===== config.mk =====
export PLATFORM = ihp-sg13g2
export DESIGN_NAME = shift_chain_controller
export DESIGN_NICKNAME = d
export VERILOG_FILES = /design/src/rtl/shift_chain_pkg.sv /design/src/rtl/shift_stage_chain.sv /design/src/rtl/shift_chain_controller.sv
export SDC_FILE = /design/constraint.sdc
export NUM_CORES = 1
export LEC_CHECK = 0
export CAP_MARGIN = 40
export CORE_ASPECT_RATIO = 1.5
export CORE_MARGIN = 22
export CORE_UTILIZATION = 45
export DETAILED_ROUTE_END_ITERATION = 10
export DONT_BUFFER_PORTS = 1
export PLACE_DENSITY = 0.62
export SKIP_LAST_GASP = 1
export SYNTH_ARGS = -nofsm -noshare
export SYNTH_HDL_FRONTEND = slang
export SYNTH_SLANG_ARGS = --single-unit

===== constraint.sdc =====
create_clock -name clock -period 2.1 [get_ports clock]
set_input_delay 0.42 -clock clock [delete_from_list [all_inputs] [get_ports clock]]
set_output_delay 0.42 -clock clock [all_outputs]
set_load 0.02 [all_outputs]

===== src/rtl/shift_chain_pkg.sv =====
`default_nettype none
// ============================================================================
// Module   : shift_chain_pkg
// Brief    : Shared constants for the shift-chain controller slice.
//            - c_IDLE / c_SHIFT / c_DONE : 2-bit controller state codes.
//            - c_DEFAULT_WIDTH / c_DEFAULT_DEPTH : default word width and
//              chain depth.
// Revision : 1.0 - initial release
// ============================================================================
package shift_chain_pkg;

    localparam logic [1:0] c_IDLE  = 2'd0;
    localparam logic [1:0] c_SHIFT = 2'd1;
    localparam logic [1:0] c_DONE  = 2'd2;

    localparam int c_DEFAULT_WIDTH = 8;
    localparam int c_DEFAULT_DEPTH = 2;

endpackage : shift_chain_pkg
`default_nettype wire


===== src/rtl/shift_stage_chain.sv =====
`default_nettype none
// ============================================================================
// Module   : shift_stage_chain
// Brief    : DEPTH D flip-flops in series, all clocked together. A bit
//            presented on d appears on q exactly DEPTH rising edges later.
// Ports    : clock   in  1  rising-edge clock
//            reset_n in  1  synchronous active-low clear of every stage
//            d       in  1  serial input into stage 0
//            q       out 1  output of the last stage
// Revision : 1.0 - initial release
// ============================================================================
module shift_stage_chain
    import shift_chain_pkg::*;
#(
    parameter int DEPTH = c_DEFAULT_DEPTH
) (
    input  logic clock,
    input  logic reset_n,
    input  logic d,
    output logic q
);

    logic [DEPTH-1:0] r_stage;

    generate
        if (DEPTH == 1) begin : g_single
            always_ff @(posedge clock) begin
                if (!reset_n) begin
                    r_stage <= '0;
                end else begin
                    r_stage <= d;
                end
            end
        end else begin : g_multi
            always_ff @(posedge clock) begin
                if (!reset_n) begin
                    r_stage <= '0;
                end else begin
                    r_stage <= {r_stage[DEPTH-2:0], d};
                end
            end
        end
    endgenerate

    assign q = r_stage[DEPTH-1];

endmodule : shift_stage_chain
`default_nettype wire


===== src/rtl/shift_chain_controller.sv =====
`default_nettype none
// ============================================================================
// Module   : shift_chain_controller
// Brief    : Takes a parallel word over a valid/ready handshake, streams it
//            LSB-first through a DEPTH-stage flop chain, rebuilds the word
//            from the chain tail and offers it over a second handshake.
// Ports    : clock      in  1      rising-edge clock
//            reset_n    in  1      synchronous active-low reset
//            in_valid   in  1      producer offers in_data
//            in_ready   out 1      controller accepts in_data (IDLE only)
//            in_data    in  WIDTH  word to serialise
//            ser_d      out 1      bit driven into chain stage 0
//            busy       out 1      accept .. output handshake in progress
//            out_valid  out 1      out_data valid, held until out_ready
//            out_ready  in  1      consumer takes out_data
//            out_data   out WIDTH  rebuilt word
//            out_parity out 1      ^out_data (only with CHAIN_PARITY_EN)
// Config   : define CHAIN_PARITY_EN to add the out_parity port.
// Revision : 1.0 - initial release
// ============================================================================
module shift_chain_controller
    import shift_chain_pkg::*;
#(
    parameter int WIDTH = c_DEFAULT_WIDTH,
    parameter int DEPTH = c_DEFAULT_DEPTH
) (
    input  logic             clock,
    input  logic             reset_n,
    input  logic             in_valid,
    output logic             in_ready,
    input  logic [WIDTH-1:0] in_data,
    output logic             ser_d,
    output logic             busy,
    output logic             out_valid,
    input  logic             out_ready,
    output logic [WIDTH-1:0] out_data
`ifdef CHAIN_PARITY_EN
    ,
    output logic             out_parity
`endif
);

    localparam int CNT_W = $clog2(WIDTH + DEPTH + 1);

    // Timeline (k = SHIFT edge number, r_cnt = k-1 before edge k):
    //   edge k, k=1..WIDTH   : ser_d <= bit k-1
    //   edge k, k>=DEPTH+2   : chain tail carries bit k-DEPTH-2, captured
    //   edge WIDTH+DEPTH+1   : last capture, out_valid rises
    localparam logic [CNT_W-1:0] c_CNT_DRIVE = CNT_W'(WIDTH);
    localparam logic [CNT_W-1:0] c_CNT_CAP   = CNT_W'(DEPTH + 1);
    localparam logic [CNT_W-1:0] c_CNT_LAST  = CNT_W'(WIDTH + DEPTH);

    logic [1:0]       r_state;
    logic [CNT_W-1:0] r_cnt;
    logic [WIDTH-1:0] r_sr;
    logic [WIDTH-1:0] r_out_data;
    logic             r_ser_d;
    logic             r_in_ready;
    logic             r_busy;
    logic             r_out_valid;
    logic             w_chain_q;
    logic [WIDTH-1:0] w_out_next;
`ifdef CHAIN_PARITY_EN
    logic             r_parity;
`endif

    shift_stage_chain #(
        .DEPTH (DEPTH)
    ) u_chain (
        .clock   (clock),
        .reset_n (reset_n),
        .d       (r_ser_d),
        .q       (w_chain_q)
    );

    // Tail enters at the MSB; after WIDTH captures bit 0 has reached the LSB.
    assign w_out_next = {w_chain_q, r_out_data[WIDTH-1:1]};

    always_ff @(posedge clock) begin
        if (!reset_n) begin
            r_state     <= c_IDLE;
            r_cnt       <= '0;
            r_sr        <= '0;
            r_out_data  <= '0;
            r_ser_d     <= 1'b0;
            r_in_ready  <= 1'b1;
            r_busy      <= 1'b0;
            r_out_valid <= 1'b0;
`ifdef CHAIN_PARITY_EN
            r_parity    <= 1'b0;
`endif
        end else begin
            case (r_state)
                c_IDLE: begin
                    r_in_ready <= 1'b1;
                    if (in_valid) begin
                        r_sr       <= in_data;
                        r_cnt      <= '0;
                        r_state    <= c_SHIFT;
                        r_in_ready <= 1'b0;
                        r_busy     <= 1'b1;
                    end
                end

                c_SHIFT: begin
                    if (r_cnt < c_CNT_DRIVE) begin
                        r_ser_d <= r_sr[0];
                        r_sr    <= r_sr >> 1;
                    end else begin
                        r_ser_d <= 1'b0;
                    end

                    if (r_cnt >= c_CNT_CAP) begin
                        r_out_data <= w_out_next;
`ifdef CHAIN_PARITY_EN
                        r_parity   <= ^w_out_next;
`endif
                    end

                    // Hold the counter on the final edge so it never wraps.
                    if (r_cnt == c_CNT_LAST) begin
                        r_state     <= c_DONE;
                        r_out_valid <= 1'b1;
                    end else begin
                        r_cnt <= r_cnt + 1'b1;
                    end
                end

                c_DONE: begin
                    if (out_ready) begin
                        r_out_valid <= 1'b0;
                        r_busy      <= 1'b0;
                        r_in_ready  <= 1'b1;
                        r_state     <= c_IDLE;
                    end
                end

                default: begin
                    r_state     <= c_IDLE;
                    r_in_ready  <= 1'b1;
                    r_busy      <= 1'b0;
                    r_out_valid <= 1'b0;
                    r_ser_d     <= 1'b0;
                end
            endcase
        end
    end

    assign in_ready  = r_in_ready;
    assign busy      = r_busy;
    assign out_valid = r_out_valid;
    assign out_data  = r_out_data;
    assign ser_d     = r_ser_d;
`ifdef CHAIN_PARITY_EN
    assign out_parity = r_parity;
`endif

endmodule : shift_chain_controller
`default_nettype wire

## Yosys cells after proc, flatten, opt, wreduce, memory -nomap -nowiden

Index checks and enable logic that the tools add are counted.

- Output and inout port bits: 12
- Flip-flop bits (word level): 28
- Bits of input ports: 12

- Bitwise logic cells: 2
- Magnitude comparators: 2
- Mux-type cells: 20
- Reduce and logical (&&, ||, !) cells: 10
- Equal/unequal tests: 8
- Add/sub/neg operators: 1

Operator list:

| kind | number |
|---|---|
| $mux W8 | 2 |
| $pmux W8 S2 | 1 |
| $reduce_and A3 Y1 | 5 |
| $ne A2 B2 Y1 const B | 5 |
| $pmux W1 S3 | 3 |
| $mux W4 | 2 |
| $pmux W4 S2 | 1 |
| $mux W1 | 6 |
| $mux W2 | 3 |
| $pmux W2 S3 | 1 |
| $add A4 B1 Y4 const B | 1 |
| $eq A4 B4 Y1 const B | 1 |
| $ge A4 B2 Y1 const B | 1 |
| $lt A4 B4 Y1 const B | 1 |
| $reduce_and A2 Y1 | 2 |
| $eq A2 B1 Y1 const B | 1 |
| $eq A2 B2 Y1 const B | 1 |
| $logic_not A2 Y1 | 1 |
| $not A1 Y1 | 2 |
| $pmux W1 S2 | 1 |
| $reduce_bool A2 Y1 | 1 |
| $reduce_or A2 Y1 | 1 |

## Logic depth before layout (Yosys ltp)

Gate-level depths: netlist (run 1).

- Word-level depth: 3
- Mapped depth: 5

## Hierarchy

Synthesis (run 1) repeated with hierarchy kept, for this count alone.

- Cells, all modules: 150
- Area total of the unflattened synthesis: 2538.3 um2

By module, submodules not included:

| module | area an instance (um2) | cells an instance | times used |
|---|---|---|---|
| shift_chain_controller | 2414.9 | 145 | 1 |
| shift_stage_chain | 123.4 | 5 | 1 |

## Worst setup path before layout (run 1)

OpenSTA, ideal clock, no wires.

- Path type: input-to-reg
- Start point: input reset_n
- End point: register r_out_data[3] (netlist: out_data[3])
- Path slack: 1127 ps
- Arrival: 856 ps
- Buffers on the path: 2
- Stages on the path: 4
- Required time: 1982 ps
- Path through: buf_2 > buf_1 > and2_1 > mux2_1

RTL lines:

| element | RTL line | RTL |
|---|---|---|
| start, declared | shift_chain_controller.sv:28 | `input logic reset_n,` |
| end signal, assigned | shift_chain_controller.sv:114 | `r_out_data <= w_out_next;` |
| end, declared | shift_chain_controller.sv:56 | `logic [WIDTH-1:0] r_out_data;` |

## Worst setup path after layout (run 1)

- Start point: register r_state[0]
- End point: register r_sr[5]

- Cells in the longest elaborated chain, start to end: 3
- Elaborated cells between the ends (all ways): 7

RTL lines:

| element | RTL line | RTL |
|---|---|---|
| start, declared | shift_chain_controller.sv:53 | `logic [1:0] r_state;` |
| start signal, assigned | shift_chain_controller.sv:81 | `r_state <= c_IDLE;` |
| start signal, assigned | shift_chain_controller.sv:99 | `r_state <= c_SHIFT;` |
| start signal, assigned | shift_chain_controller.sv:122 | `r_state <= c_DONE;` |
| $eq A2 B1 Y1 or $logic_not A2 Y1 (tied branches) | shift_chain_controller.sv:93 | `case (r_state)` |
| $ne A2 B2 Y1 (no source line) or $reduce_bool A2 Y1 (tied branches) | -- |  |
| $reduce_and A3 Y1 (no source line) | -- |  |
| end signal, assigned | shift_chain_controller.sv:97 | `r_sr <= in_data;` |
| end signal, assigned | shift_chain_controller.sv:108 | `r_sr <= r_sr >> 1;` |
| end, declared | shift_chain_controller.sv:55 | `logic [WIDTH-1:0] r_sr;` |

Several ways; a longest one is shown, not always the timed one.
A chain may end at the register's enable or synchronous reset.

==> load_flow_metrics.sql, run 1 <==
INSERT INTO impl_metrics (metric_group, metric, value, unit) VALUES
('yosys', 'ys_seq_area_share', '52.5', '%'),
('clocking', 'clock_latency_at_the_later_pin_of_the_worst_skew_pair', '0.20', 'ns'),
('sta', 'tightestPinTransition', '0.387', 'ns'),
('setup_path', 'setup.worst_path.start_class', 'register', ''),
('clocking', 'cts_tree', 'built', ''),
('grt', 'global_route.overflow_total', '0', ''),
('grt', 'grt_antenna_before_repair', '0', ''),
('setup_path', 'worstSetupEndpointType', 'register', ''),
('placed_design', 'port-buffer-count', '0', ''),
('die', 'tap-cell-count', '0', ''),
('setup_path', 'timing.critical_path.from', 'r_state[0]', ''),
('sta', 'final-max-slew-violation-count', '0', ''),
('sta', 'achievable_frequency', '913', 'MHz'),
('setup_path', 'critical_path_required', '2.15', 'ns'),
('clocking', 'cts.sinks', '28', ''),
('cells_and_area', 'nets', '200', ''),
('cells_and_area', 'num_antenna_cells', '0', ''),
('clocking', 'cts.path.max_buffers', '2', ''),
('clocking', 'htree_num_levels', '2', ''),
('die', 'design.core.area', '5620', 'um^2'),
('clocking', 'post_cts.resized_instances', '0', ''),
('clocking', 'clock_tree.root_cell', 'buf_4', ''),
('die', 'die_width', '106', 'um'),
('routing', 'routed_wirelength', '4400', 'um'),
('yosys', 'post_synth_inst_count', '155', ''),
('power_and_ir_drop', 'power_leakage', '178', 'nW'),
('grt', 'grt_start_max_net_pins', '28', ''),
('clocking', 'post_cts_hold_buffer_count', '0', ''),
('die', 'starting_density', '46.5', '%'),
('routing', 'antenna_violating_nets_post_route', '0', ''),
('sta', 'finalCritPeriodShare', '52.1', '%'),
('cells_and_area', 'layout.core_utilization', '50.7', '%'),
('setup_path', 'regToRegSetupSlack', '1.01', 'ns'),
('run', 'max_cap_violations', '0', ''),
('clocking', 'reg_clk_slew_reported_paths', '0.05', 'ns'),
('sta', 'fanout_violations', '0', ''),
('setup_path', 'wp_data_arrival', '1.14', 'ns'),
('yosys', 'post_synth.cell_area_avg', '16.9', 'um^2'),
('grt', 'first_pass_grt_wire_length', '7150', 'um'),
('run_status', 'status', 'finished clean', ''),
('grt', 'gr-usage-all-layers', '4.51', '%'),
('power_and_ir_drop', 'power.ir.vdd_worst', '0.00287', 'V'),
('cells_and_area', 'layout.filler_cells', '350', ''),
('sta', 'hold_viol', '0', ''),
('power_and_ir_drop', 'p_total', '1.01', 'mW'),
('placed_design', 'finalWeightedCongestion', '0.481', ''),
('routing', 'routedWlPerCell', '23.7', 'um'),
('die', 'dieArea', '14600', 'um^2'),
('sta', 'timing.slew.headroom', '84.6', '%'),
('routing', 'drt-vias-per-instance', '5.80', ''),
('cells_and_area', 'drive_above_1_share', '3.76', '%'),
('die', 'pin_count', '24', ''),
('routing', 'route.detailed.drc', '0', ''),
('power_and_ir_drop', 'cellPowerDensity', '353', 'nW/um^2'),
('sta', 'tns_setup', '0', 'ns'),
('yosys', 'postSynthRegisterBits', '28', ''),
('sta', 'final_report_setup_violation_count', '0', ''),
('clocking', 'post_cts_setup_repair_buffer_count', '0', ''),
('setup_path', 'timing.reg2reg.worst_path_depth', '4', ''),
('placed_design', 'detailed_place_hpwl', '3420', 'um'),
('setup_path', 'timing_worst_setup_path_type', 'register to register', ''),
('clocking', 'numCtsBuffers', '5', ''),
('routing', 'drt-pass1-iter-count', '4', ''),
('routing', 'detailroute.wirelength.metal3', '1730', 'um'),
('routing', 'via_count', '1078', ''),
('yosys', 'yosys.cell_types.count', '24', ''),
('setup_path', 'timing.critical_path.to', 'r_sr[5]', ''),
('routing', 'dr.first_iter.drc_count', '55', ''),
('die', 'floorplan.rows', '24', ''),
('sta', 'rsz0062_at_grt', 'false', ''),
('routing', 'metal4WireLength', '115', 'um'),
('setup_path', 'r2r_start', 'r_state[0]', ''),
('yosys', 'yosysWarnings', '1', ''),
('cells_and_area', 'area_delta_synth_final', '9.02', '%'),
('routing', 'wire_length_on_metal2', '2550', 'um'),
('setup_path', 'critical_path.reg2reg.endpoint', 'r_sr[5]', ''),
('setup_path', 'critical_path_peak_fanout', '7', ''),
('sta', 'post-route-min-period', '1.09', 'ns'),
('grt', 'grt_pass1_vias', '1147', ''),
('min_path', 'holdCritPathClass', 'register to register', ''),
('yosys', 'mappedNetlistArea', '2610', 'um^2'),
('die', 'fp.dieH', '137', 'um'),
('sta', 'clock_skew', '0.00268', 'ns');
-- worst max-delay path: stages, from the launching register on --
cell      delay (ns)
dfrbpq_1        0.22
buf_1           0.14
nor2b_1         0.10
o21ai_1         0.33
a221oi_1        0.16
-- cell usage after synthesis --
cell type	instances	area (um^2)
nor2_1	5	36.3
nand2b_2	1	14.5
nor2b_1	5	45.4
tiehi	1	7.26
mux2_1	9	163
or2_1	9	81.6
dfrbpq_1	28	1370
buf_1	5	36.3
inv_1	18	98.0
nand3_1	3	27.2
a21oi_2	1	14.5
and2_1	15	136
buf_8	1	23.6
a221oi_1	8	116
nand4_1	2	21.8
nand2b_1	7	63.5
buf_2	1	9.07
buf_4	1	14.5
a21o_1	3	38.1
nand2_1	4	29.0
nand3b_1	2	25.4
a21oi_1	8	72.6
o21ai_1	17	154
or4_1	1	14.5
-- state kept, by name, indices dropped and copies added, names as in the netlist --
| signal | count |
|---|---|
| busy | 1 |
| in_ready | 1 |
| out_data | 8 |
| out_valid | 1 |
| r_cnt | 4 |
| r_sr | 8 |
| r_state | 2 |
| ser_d | 1 |
| u_chain.r_stage | 2 |
-- per-layer routing --
layer	share of wire, %	GRT usage (%)
Metal4	2.6	0
Metal3	39	6.21
Metal2	58	12.5
Metal5	0	0
-- power by group --
group / total (mW) / switching, mW / internal [mW]
combinational: 0.0561 / 0.0338 / 0.0223
clock: 0.193 / 0.105 / 0.0881
sequential: 0.758 / 0.0133 / 0.745
total: 1.01 / 0.152 / 0.855
-- cells by family after synthesis --
| logic type | share of synthesized area [%] |
|---|---|
| AND/OR/NAND/NOR | 18.9 |
| AO/OA/AOI/OAI | 15.1 |
| flip-flops | 52.5 |
| buffers and inverters | 6.94 |
| multiplexers | 6.25 |
| other | 0.278 |
-- through the flow --
| stage | instance area (um^2) | cells | hold WS [ns] | worst slack [ns] |
|---|---|---|---|---|
| 6_report | 2850 | 186 | 0.271 | 1.01 |
| 2_1_floorplan | 2810 | 182 | 0.249 | 1.13 |
| 3_5_place_dp | 2780 | 181 | 0.259 | 0.971 |
| 4_1_cts | 2850 | 186 | 0.272 | 0.986 |
| 3_3_place_gp | 2780 | 181 | 0.256 | 1.07 |
| 5_1_grt | 2850 | 186 | 0.284 | 0.886 |
-- cell usage in the layout (no fill, tap or decap) --
cell type / count
or4_1: 1
a221oi_1: 8
inv_1: 18
nand2_1: 4
nand3_1: 3
tiehi: 28
dfrbpq_1: 28
nand3b_1: 2
a21oi_2: 1
or2_1: 9
buf_1: 7
buf_4: 5
nor2_1: 5
a21o_1: 3
nand2b_2: 1
a21oi_1: 8
o21ai_1: 17
mux2_1: 9
nand4_1: 2
and2_1: 15
nand2b_1: 7
nor2b_1: 5
-- area by class of cell --
cell class	count	area [um^2]	area share (%)
Multi-Input combinational cell	100	1050	37.0
Sequential cell	28	1370	48.1
Clock buffer	5	72.6	2.55
Tie cell	28	203	7.13
Timing Repair Buffer	7	50.8	1.78
Inverter	18	98.0	3.44
-- how the worst min path moves through the flow --
stage / start / endpoint / slack, ns / cells past startpoint
floorplan: u_chain.r_stage[0] / u_chain.r_stage[1] / 0.25 / 1
global placement: u_chain.r_stage[0] / u_chain.r_stage[1] / 0.26 / 1
detailed placement: u_chain.r_stage[0] / u_chain.r_stage[1] / 0.26 / 1
CTS: u_chain.r_stage[0] / u_chain.r_stage[1] / 0.27 / 1
global route: u_chain.r_stage[0] / u_chain.r_stage[1] / 0.28 / 1
finish: u_chain.r_stage[0] / u_chain.r_stage[1] / 0.27 / 1
Note: power is estimated with default switching activity, not from simulation.
==> inputs of run 2 (changes only) <==
==> constraint.sdc (replaced) <==
create_clock -name clock -period 1.14 [get_ports clock]
set_input_delay 0.228 -clock clock [delete_from_list [all_inputs] [get_ports clock]]
set_output_delay 0.228 -clock clock [all_outputs]
set_load 0.02 [all_outputs]
==> run 2 against run 1 <==
Core utilization rose by 0.26 points. Cell count rose by 1.1%. Via count fell by 3.2%. Design area rose by 0.51%. Register-to-register slack got worse by 0.79 ns. Critical path type unchanged. Critical endpoint is now r_sr[3].
==> load_flow_metrics.sql, run 2 (synthesis results as in run 1) <==
INSERT INTO impl_metrics (metric_group, metric, value, unit) VALUES
('sta', 'fanout_violations', '0', ''),
('cells_and_area', 'most-common-layout-cells', 'dfrbpq_1, tiehi, inv_1, o21ai_1, and2_1', ''),
('clocking', 'reg_clk_slew_reported_paths', '0.05', 'ns'),
('cells_and_area', 'area_delta_synth_final', '9.58', '%'),
('sta', 'achievable_frequency', '1080', 'MHz'),
('placed_design', 'detailed_place_hpwl', '3290', 'um'),
('run_status', 'status', 'finished clean', ''),
('cells_and_area', 'nets', '202', ''),
('sta', 'hold_viol', '0', ''),
('die', 'dieArea', '14600', 'um^2'),
('setup_path', 'critical_path.most_common_cell', 'buf_1', ''),
('clocking', 'post_cts_setup_repair_buffer_count', '0', ''),
('sta', 'tightestPinTransition', '0.327', 'ns'),
('setup_path', 'worstSetupEndpointType', 'register', ''),
('grt', 'grt_pass1_vias', '1072', ''),
('grt', 'first_pass_grt_wire_length', '6750', 'um'),
('routing', 'routed_wirelength', '4220', 'um'),
('routing', 'route.detailed.drc', '0', ''),
('sta', 'post-route-min-period', '0.927', 'ns'),
('power_and_ir_drop', 'cellPowerDensity', '651', 'nW/um^2'),
('clocking', 'htree_num_levels', '2', ''),
('routing', 'via_count', '1044', ''),
('routing', 'antenna_violating_nets_post_route', '0', ''),
('clocking', 'clock_latency_at_the_later_pin_of_the_worst_skew_pair', '0.20', 'ns'),
('setup_path', 'critPathSlowestCell', 'dfrbpq_1', ''),
('clocking', 'cts.sinks', '28', ''),
('setup_path', 'timing_worst_setup_path_type', 'register to register', ''),
('placed_design', 'port-buffer-count', '0', ''),
('setup_path', 'wp_data_arrival', '0.99', 'ns'),
('power_and_ir_drop', 'power.ir.vdd_worst', '0.0185', 'V'),
('sta', 'finalCritPeriodShare', '81.3', '%'),
('clocking', 'numCtsBuffers', '5', ''),
('sta', 'final_report_setup_violation_count', '0', ''),
('sta', 'clock_skew', '0.00303', 'ns'),
('setup_path', 'cp_cell_sequence', 'buf_1, inv_1, o21ai_1, buf_1, a221oi_1', ''),
('run', 'max_cap_violations', '0', ''),
('sta', 'tns_setup', '0', 'ns'),
('clocking', 'cts_tree', 'built', ''),
('sta', 'hold_slack', '0.115', 'ns'),
('cells_and_area', 'num_antenna_cells', '0', ''),
('cells_and_area', 'drive_above_1_share', '3.72', '%'),
('placed_design', 'finalWeightedCongestion', '0.481', ''),
('die', 'pin_count', '24', ''),
('min_path', 'holdCritPathClass', 'input pin to register', ''),
('grt', 'grt_antenna_before_repair', '0', ''),
('sta', 'final-max-slew-violation-count', '0', ''),
('routing', 'dr.first_iter.drc_count', '51', ''),
('setup_path', 'critical_path_peak_fanout', '7', ''),
('die', 'starting_density', '46.5', '%'),
('die', 'tap-cell-count', '0', ''),
('grt', 'global_route.overflow_total', '0', ''),
('routing', 'routedWlPerCell', '22.4', 'um'),
('die', 'design.core.area', '5620', 'um^2'),
('setup_path', 'critical_path_required', '1.20', 'ns'),
('sta', 'timing.slew.headroom', '87.0', '%'),
('power_and_ir_drop', 'p_total', '1.86', 'mW'),
('clocking', 'clock_tree.root_cell', 'buf_4', ''),
('die', 'fp.dieH', '137', 'um'),
('grt', 'gr-usage-all-layers', '4.32', '%'),
('power_and_ir_drop', 'power_leakage', '178', 'nW'),
('clocking', 'post_cts_hold_buffer_count', '0', ''),
('routing', 'drt-vias-per-instance', '5.55', ''),
('routing', 'drt-pass1-iter-count', '4', ''),
('sta', 'rsz0062_at_grt', 'false', ''),
('setup_path', 'setup.worst_path.start_class', 'register', ''),
('placed_design', 'dp_slack', '0.209', 'ns'),
('die', 'die_width', '106', 'um'),
('grt', 'grt_start_max_net_pins', '28', ''),
('clocking', 'cts.path.max_buffers', '2', ''),
('clocking', 'post_cts.resized_instances', '0', ''),
('setup_path', 'cpPeakStageDelay', '0.20', 'ns'),
('die', 'floorplan.rows', '24', ''),
('sta', 'final.setup.worst_slack', '0.213', 'ns');
[run 2: metrics by stage]
step | instances | cell area [um^2] | utilization [%]
final | 188 | 2860 | 51.0
after global routing | 188 | 2860 | 51.0
after CTS | 188 | 2860 | 51.0
after detailed placement | 183 | 2790 | 49.7
after global placement | 183 | 2790 | 49.7
after floorplan | 182 | 2810 | -
[run 2: power breakdown]
group	internal, mW	switching, mW	total, mW
sequential	1.37	0.0227	1.39
combinational	0.0430	0.0611	0.104
clock	0.162	0.204	0.367
total	1.58	0.288	1.86
[run 2: critical path: cells and delay by family, from the launching register on]
| family | cells | cell delay, ns |
|---|---|---|
| DFF | 1 | 0.20 |
| AOI/OAI and AO/OA | 2 | 0.21 |
| buffers and inverters | 3 | 0.38 |
[run 2: metal layers]
| layer | vias up | wire length, um | track usage (%) |
|---|---|---|---|
| Metal4 | 0 | 16 | 0 |
| Metal2 | 452 | 2540 | 11.6 |
| Metal3 | 9 | 1660 | 6.24 |
| Metal1 | 583 | - | - |
| Metal5 | - | 0 | 0 |
[run 2: final timing paths]
path	depth (start not counted)	slack, ns	start	end
setup / recovery	5	0.21	r_state[1]	r_sr[3]
hold / removal	1	0.11	reset_n	u_chain.r_stage[1]
setup reg to reg	5	0.21	r_state[1]	r_sr[3]
hold reg to reg	1	0.27	u_chain.r_stage[0]	u_chain.r_stage[1]
[run 2: cell type report]
class	instances	area, um^2
inverters	18	98.0
tie cells	28	203
fillers	337	2750
clock buffers	5	72.6
repair buffers	9	65.3
flip-flops and latches	28	1370
multi-input cells	100	1050
